<file path="config.mk">
export PLATFORM = ihp-sg13g2
export DESIGN_NAME = ahb_sram_slave
export DESIGN_NICKNAME = d
export VERILOG_FILES = /design/src/rtl/ahb_pkg.sv /design/src/rtl/ahb_sram_mem.sv /design/src/rtl/ahb_sram_slave.sv
export SDC_FILE = /design/constraint.sdc
export NUM_CORES = 2
export LEC_CHECK = 0
export ABC_AREA = 0
export ABC_CLOCK_PERIOD_IN_PS = 1900
export BUFFER_PORTS_ARGS = -buffer_cell sg13g2_buf_1
export CORE_ASPECT_RATIO = 1.2
export CORE_MARGIN = 24
export CORE_UTILIZATION = 50
export CTS_BUF_LIST = sg13g2_buf_4
export DETAILED_ROUTE_END_ITERATION = 10
export PLACE_DENSITY = 0.68
export SLEW_MARGIN = 10
export SYNTH_ARGS = -nofsm -noshare
export SYNTH_HDL_FRONTEND = slang
export SYNTH_SLANG_ARGS = --single-unit
export TNS_END_PERCENT = 1
</file>
<file path="constraint.sdc">
create_clock -name hclk -period 1.9 [get_ports hclk]
set_input_delay 0.57 -clock hclk [delete_from_list [all_inputs] [get_ports hclk]]
set_output_delay 0.57 -clock hclk [all_outputs]
set_load 0.03 [all_outputs]
</file>
<file path="src/rtl/ahb_pkg.sv">
// ahb_pkg: AHB-Lite encodings, slave FSM states and lane helper.
// Imported by ahb_sram_slave and ahb_sram_mem.
package ahb_pkg;

    localparam logic [1:0] HTRANS_IDLE   = 2'b00;
    localparam logic [1:0] HTRANS_BUSY   = 2'b01;
    localparam logic [1:0] HTRANS_NONSEQ = 2'b10;
    localparam logic [1:0] HTRANS_SEQ    = 2'b11;

    localparam logic [1:0] HRESP_OKAY  = 2'b00;
    localparam logic [1:0] HRESP_ERROR = 2'b01;

    localparam logic [2:0] HSIZE_BYTE = 3'b000;
    localparam logic [2:0] HSIZE_HALF = 3'b001;
    localparam logic [2:0] HSIZE_WORD = 3'b010;

    typedef enum logic [1:0] {
        ST_IDLE,
        ST_WAIT,
        ST_ERR1,
        ST_ERR2
    } state_e;

    // Byte enables for a transfer of the given size at byte offset off.
    function automatic logic [3:0] lane_mask(
        input logic [2:0] size,
        input logic [1:0] off
    );
        logic [3:0] m;
        unique case (1'b1)
            (size == HSIZE_BYTE): m = 4'b0001 << off;
            (size == HSIZE_HALF): m = off[1] ? 4'b1100 : 4'b0011;
            default:              m = 4'b1111;
        endcase
        return m;
    endfunction

endpackage

</file>
<file path="src/rtl/ahb_sram_mem.sv">
// ahb_sram_mem: word array with byte-lane writes and async read.
// Ports: clk, rst_n, we, idx, be, wdata -> rdata (word at idx).
module ahb_sram_mem
    import ahb_pkg::*;
#(
    parameter int DEPTH = 64,
    parameter int IW    = 6
) (
    input  logic          clk,
    input  logic          rst_n,
    input  logic          we,
    input  logic [IW-1:0] idx,
    input  logic [3:0]    be,
    input  logic [31:0]   wdata,
    output logic [31:0]   rdata
);

    logic [31:0] mem [DEPTH];

    always_ff @(posedge clk or negedge rst_n) begin
        if (!rst_n) begin
            for (int i = 0; i < DEPTH; i++) begin
                mem[i] <= '0;
            end
        end else if (we) begin
            for (int b = 0; b < 4; b++) begin
                if (be[b]) begin
                    mem[idx][8*b +: 8] <= wdata[8*b +: 8];
                end
            end
        end
    end

    assign rdata = mem[idx];

endmodule

</file>
<file path="src/rtl/ahb_sram_slave.sv">
// ahb_sram_slave: AHB-Lite SRAM slave, two-cycle ERROR on illegal access.
// Ports: hclk, hresetn, AHB address/data inputs; hreadyout_o, hrdata_o, hresp_o.
// Macro AHB_SLAVE_WAIT_EN adds WAIT_CYCLES wait states to legal transfers.
module ahb_sram_slave
    import ahb_pkg::*;
#(
    parameter int AHB_ADDR_WIDTH = 32,
    parameter int MEM_DEPTH      = 64,
    parameter int WAIT_CYCLES    = 2
) (
    input  logic                      hclk,
    input  logic                      hresetn,
    input  logic                      hsel_i,
    input  logic [AHB_ADDR_WIDTH-1:0] haddr_i,
    input  logic [1:0]                htrans_i,
    input  logic                      hwrite_i,
    input  logic [2:0]                hsize_i,
    input  logic [2:0]                hburst_i,
    input  logic [3:0]                hprot_i,
    input  logic [31:0]               hwdata_i,
    input  logic                      hready_i,
    output logic                      hreadyout_o,
    output logic [31:0]               hrdata_o,
    output logic [1:0]                hresp_o
);

    localparam int AW = AHB_ADDR_WIDTH;
    localparam int IW = (MEM_DEPTH > 1) ? $clog2(MEM_DEPTH) : 1;

    state_e        state_q, state_d;
    logic          dphase_q, dphase_d;
    logic          write_q;
    logic [3:0]    be_q;
    logic [IW-1:0] idx_q;
    logic          accept, legal, done, we;
    logic [31:0]   rdata;
    logic          unused_ok;

    assign unused_ok = ^{hburst_i, hprot_i, (WAIT_CYCLES != 0)};

    // Only IDLE and ERR2 drive hreadyout high, so only they take a new address.
    assign accept = hsel_i & hready_i
                  & ((htrans_i == HTRANS_NONSEQ) | (htrans_i == HTRANS_SEQ))
                  & ((state_q == ST_IDLE) | (state_q == ST_ERR2));

    always_comb begin
        legal = 1'b1;
        if (hsize_i > HSIZE_WORD) legal = 1'b0;
        if (hsize_i == HSIZE_HALF && haddr_i[0]) legal = 1'b0;
        if (hsize_i == HSIZE_WORD && haddr_i[1:0] != 2'b00) legal = 1'b0;
        if ({2'b00, haddr_i[AW-1:2]} >= AW'(MEM_DEPTH)) legal = 1'b0;
    end

    // A legal data phase finishes in IDLE once any waits have elapsed.
    assign done = (state_q == ST_IDLE) & dphase_q;
    assign we   = done & write_q;

`ifdef AHB_SLAVE_WAIT_EN
    localparam int CW = (WAIT_CYCLES > 1) ? $clog2(WAIT_CYCLES + 1) : 1;
    logic [CW-1:0] cnt_q, cnt_d;

    always_ff @(posedge hclk or negedge hresetn) begin
        if (!hresetn) cnt_q <= '0;
        else          cnt_q <= cnt_d;
    end
`endif

    always_comb begin
        state_d     = state_q;
        dphase_d    = 1'b0;
        hreadyout_o = 1'b1;
        hresp_o     = HRESP_OKAY;
`ifdef AHB_SLAVE_WAIT_EN
        cnt_d       = cnt_q;
`endif
        unique case (state_q)
            ST_IDLE, ST_ERR2: begin
                if (state_q == ST_ERR2) begin
                    hresp_o = HRESP_ERROR;
                    state_d = ST_IDLE;
                end
                if (accept) begin
                    if (!legal) begin
                        state_d = ST_ERR1;
                    end else begin
                        dphase_d = 1'b1;
`ifdef AHB_SLAVE_WAIT_EN
                        if (WAIT_CYCLES > 0) begin
                            state_d = ST_WAIT;
                            cnt_d   = CW'(WAIT_CYCLES - 1);
                        end
`endif
                    end
                end
            end
`ifdef AHB_SLAVE_WAIT_EN
            ST_WAIT: begin
                hreadyout_o = 1'b0;
                dphase_d    = 1'b1;
                if (cnt_q == '0) state_d = ST_IDLE;
                else             cnt_d   = cnt_q - 1'b1;
            end
`endif
            ST_ERR1: begin
                hreadyout_o = 1'b0;
                hresp_o     = HRESP_ERROR;
                state_d     = ST_ERR2;
            end
            default: state_d = ST_IDLE;
        endcase
    end

    always_ff @(posedge hclk or negedge hresetn) begin
        if (!hresetn) begin
            state_q  <= ST_IDLE;
            dphase_q <= 1'b0;
            write_q  <= 1'b0;
            be_q     <= '0;
            idx_q    <= '0;
        end else begin
            state_q  <= state_d;
            dphase_q <= dphase_d;
            if (accept) begin
                write_q <= hwrite_i;
                be_q    <= lane_mask(hsize_i, haddr_i[1:0]);
                idx_q   <= haddr_i[IW+1:2];
            end
        end
    end

    ahb_sram_mem #(
        .DEPTH (MEM_DEPTH),
        .IW    (IW)
    ) u_mem (
        .clk   (hclk),
        .rst_n (hresetn),
        .we    (we),
        .idx   (idx_q),
        .be    (be_q),
        .wdata (hwdata_i),
        .rdata (rdata)
    );

    assign hrdata_o = (done & ~write_q) ? rdata : '0;

endmodule

</file>
# == Word level (Yosys, flattened, before mapping) ==
# Cells that the tools add are included.
# word_totals
ff_bits,2062
inputBits,81
output_inout_bits,35
wordCells,136
# classes
magnitude_cmp,4
n_eq_ne,6
n_shift,1
muxes,39
bitwise,10
n_reduce_logical,7
# ops
op,n
two-way mux 2048 bit,7
bitwise mux 2048 bit,4
demux 32 bit (select 6 bit),4
binary-select mux 32 bit (select 6 bit),1
two-way mux 32 bit,4
">= comparator 30 x 7 -> 1 bit, second input constant",1
two-way mux 24 bit,1
two-way mux 16 bit,1
two-way mux 1 bit,9
"== test 2 bit, second input constant",4
two-way mux 8 bit,1
case mux 4 bit (2 select lines),1
">= comparator 7 bit, second input constant",1
"< comparator 7 x 1 -> 1 bit, second input constant",1
NOT 6 -> 7 bit,1
AND 1 bit,6
two-way mux 2 bit,3
two-way mux 4 bit,1
case mux 2 bit (2 select lines),1
"left shift 1 x 2 -> 4 bit, first input constant",1
"== test 3 x 1 -> 1 bit, second input constant",1
"== test 3 x 2 -> 1 bit, second input constant",1
"greater-than comparator 3 x 2 -> 1 bit, second input constant",1
logical AND 1 bit,3
7 further kinds,8

# == Depth between registers and ports, before layout ==
# depth
depth_word,16
ltp_mapped,11
depth_no_buf,6

# == Hierarchy ==
# From an unflattened synthesis, not the netlist that was laid out.
# hier_totals
cells_unflattened,7276
hier_area_um2,179684.2
# modules_own_cells
module,instances,cells_per_inst,area_each_um2,seq_area_each_um2
ahb_sram_mem,1,7179,178083.9,100329.1
ahb_sram_slave,1,97,1600.3,685.8

# == Worst setup path after synthesis ==
# Ideal clock, no wire load.
# synth_path
kind,flip-flop to output port
from,reg idx_q[0]
to,out hrdata_o[9]
t_arrival_ns,1.355
t_required_ns,1.330
slack_ns,-0.025
path_stages_with_launch,10
n_path_buf,5
cell_sequence,dfrbpq_1 > buf_16 > buf_16 > buf_16 > buf_8 > buf_4 > mux4_1 > mux2_1 > a221oi_1 > a21oi_1
# synth_via
elab_chain_cells,5
# synth_rtl
item,line_no,rtl
"start, declared",ahb_sram_slave.sv:34,logic [IW-1:0] idx_q;
"start signal, assigned",ahb_sram_slave.sv:126,idx_q <= haddr_i[IW+1:2];
NOT 6 -> 7 bit (not written as such),ahb_sram_mem.sv:34,assign rdata = mem[idx];
binary-select mux 32 bit (select 6 bit),ahb_sram_mem.sv:34,
two-way mux 32 bit (not written as such) (2 in series),ahb_sram_mem.sv:34,
two-way mux 32 bit,ahb_sram_slave.sv:144,assign hrdata_o = (done & ~write_q) ? rdata : '0;
"end, declared",ahb_sram_slave.sv:23,"output logic [31:0] hrdata_o,"
# No other way between the ends. The select of a mux whose other input is x is not followed.

# == Worst setup path in the final report ==
# Ends and elaborated chain as after synthesis.

==> results.json <==
{
  "outcome": "complete, but fails checks",
  "violations": "max-fanout violations, negative setup slack",
  "finalNetCount": 9108,
  "worstMarginPinSlew_ns": 0.499,
  "pre_cts_ws_ns": -0.983,
  "fin_crit_sh": 1.68,
  "layout_min_cycle_time_ns": 3.18,
  "grt_pass1_vias": 72200,
  "grt_pass1_wl_um": 628000,
  "fillers": 17500,
  "wl_um": 443000,
  "cp-startpoint": "idx_q[0]$_DFFE_PN0P_",
  "fin_skew_ns": 0.0466,
  "post-dp-hpwl_um": 334000,
  "drtIter0Drc": 5059,
  "drv_fanout": 1,
  "ys_types": 37,
  "avgSynthCellArea_um2": 24.9,
  "r2r-start": "idx_q[2]$_DFFE_PN0P_",
  "wl_metal2_um": 225000,
  "holdPathStages": 3,
  "synth_area_leader_cell": "dfrbpq_1",
  "slew_headroom": 0.801,
  "top_layer_used": "Metal5",
  "syn-cell-area_um2": 181000,
  "core_region_area_um2": 359000,
  "antenna_found_initial": 3,
  "finalPower_mw": 117,
  "grt.total_usage": 0.131,
  "slew_violations": 0,
  "cp.arrival_ns": 2.61,
  "die_area_um2": 423000,
  "r2r_slack_ns": 0,
  "route.detailed.drc": 0,
  "first_pass_iters": 5,
  "final_layout_size_suffix_gt1_frac": 0.197,
  "post-synth-top-area-fraction": 0.558,
  "clk_pin_slew_ns": 0.06,
  "die_y_um": 707,
  "ys_ff_latch": 2062,
  "ir_drop_uv": 12100,
  "diodes": 0,
  "tns_ns": -38.42,
  "fin_ws_ns": -1.28,
  "clock_latency_ns": 0.77,
  "r2r_end": "u_mem.mem[101]$_DFFE_PN0P_",
  "nWellTaps": 0,
  "fin_util": 0.571,
  "cts_tree": "done",
  "initial_core_util": 0.505,
  "die_x_um": 598,
  "post_drt_wl_per_cell_um": 47.8,
  "via_per_inst": 7.49,
  "maxCapViolCount": 0,
  "hp-start": "haddr_i[3]",
  "yosysMostFrequentCell": "mux2_1",
  "grt_setup_unrepaired": "true",
  "min_to": "idx_q[1]$_DFFE_PN0P_",
  "hold_class": "in2reg",
  "place_congestion": 0.509,
  "report.final.hold_viol_count": 0,
  "htreeDepth": 6,
  "seq_area_frac_synth": 0.558,
  "synthesis.nets": 7361,
  "yosysWarnings": 1,
  "cts.sinks": 2062,
  "p_leak_nw": 11300,
  "port-buffer-count": 106,
  "ant_nets": 0,
  "via_count": 69400,
  "cp_max_fo": 8,
  "netlist_instances": 7280,
  "synth_common_cells": "mux2_1, dfrbpq_1, buf_4",
  "endpoint_kind": "output port",
  "fmaxAchievable_ghz": 0.314,
  "synthFlopType": "dfrbpq_1",
  "rows": 173,
  "powerDensity_nw_per_um2": 571,
  "grt-ovfl-total": 0,
  "grt_max_degree": 17,
  "syn2layout_area_growth_pct": 13.3,
  "startpoint_type": "flip-flop",
  "cts-buffers-inserted": 421,
  "synth_area_leaders": "dfrbpq_1, mux2_1, buf_4",
  "cts_buffer_depth": 4,
  "wl_metal4_um": 21800,
  "critPathRequiredTime_ns": 1.33,
  "r2r_cells": 13,
  "worstSetupPathType": "reg2out",
  "ios": 116,
  "dr_wl_metal3_um": 196000,
  "cts_root_buf": "buf_4",
  "setup_viol": 34
}
[final cells by class]
class	instances	area (um^2)	share of cell area
sequential	2062	101000	0.492
multi-input combinational	4303	67700	0.330
timing repair buffer	2225	28500	0.139
clock buffer	465	6750	0.0329
clock inverter	193	1170	0.00570
inverter	13	76.2	0.000371
tie	1	7.26	0.0000354
[state kept, by name (all words and copies together) (netlist names)]
register   cells
idx_q          6
dphase_q       1
be_q           4
state_q        2
u_mem.mem   2048
write_q        1
[critical path: stages (launching register included)]
cell and delay [ns]:
dfrbpq_2 0.21, buf_8 0.10, buf_16 0.08, buf_16 0.08, buf_8 0.10, buf_16 0.09
buf_8 0.09, buf_8 0.08, mux4_1 0.29, nand3_1 0.08, nand4_1 0.17, a221oi_1 0.18
a21oi_2 0.16, buf_8 0.12
[cell usage in the layout (no fill, tap or decap), drive strengths merged]
cell type / n
buf: 2670
mux2: 2433
dfrbpq: 2062
a22oi: 335
inv: 206
a221oi: 198
nand2: 196
o21ai: 193
a21oi: 186
nor2: 158
mux4: 149
nand3: 123
a21o: 56
and2: 49
nand2b: 47
nor3: 42
and3: 31
and4: 27
nor2b: 27
dlygate4sd3: 20
nor4: 19
or2: 12
nand3b: 11
nand4: 8
or3: 3
tielo: 1
[through the flow]
step / hold slack, ns / cell area [um^2] / std cells
floorplan: 0.270 / 181000 / 7280
global placement: 0.282 / 196000 / 8569
detailed placement: 0.291 / 196000 / 8574
CTS: 0.00621 / 205000 / 9248
global route: 0.000474 / 205000 / 9262
finish: 0.129 / 205000 / 9262
[timing repair]
item                                    in CTS  in global routing
pin swaps                                   67                 42
setup buffers                               11                  3
endpoints found under the hold margin       11                 21
hold buffers                                 9                 11
endpoints found under the setup margin     818                702
gates resized for setup                    127                 74
[report_power, final]
group | total, mW | internal, mW | switching, mW
registers | 59.9 | 59.2 | 0.769
logic | 36.7 | 17.9 | 18.9
clock network | 20.4 | 9.37 | 11.1
total | 117 | 86.4 | 30.7
[worst max path at each step]
stage                         endpoint  depth (start not counted)  slack [ns]
after floorplan           hrdata_o[27]                          9       -0.02
after global routing      hrdata_o[19]                         12       -1.57
after detailed placement  hrdata_o[15]                         13       -0.98
after CTS                 hrdata_o[15]                         13       -1.36
after global placement    hrdata_o[16]                         12       -0.75
final                      hrdata_o[9]                         13       -1.28
[per-layer routing]
metal	up-vias	track usage
Metal2	34900	0.313
Metal3	2236	0.211
Metal5	-	0.000120
Metal1	32200	-
Metal4	41	0.00900
[cells by family after synthesis]
kind of cell           synth area share
other                         0.0000401
AO/OA/AOI/OAI                    0.0589
multiplexers                      0.275
AND/OR/NAND/NOR                  0.0375
flip-flops                        0.558
buffers and inverters            0.0710
No activity file was read; power rests on OpenSTA's default activity.
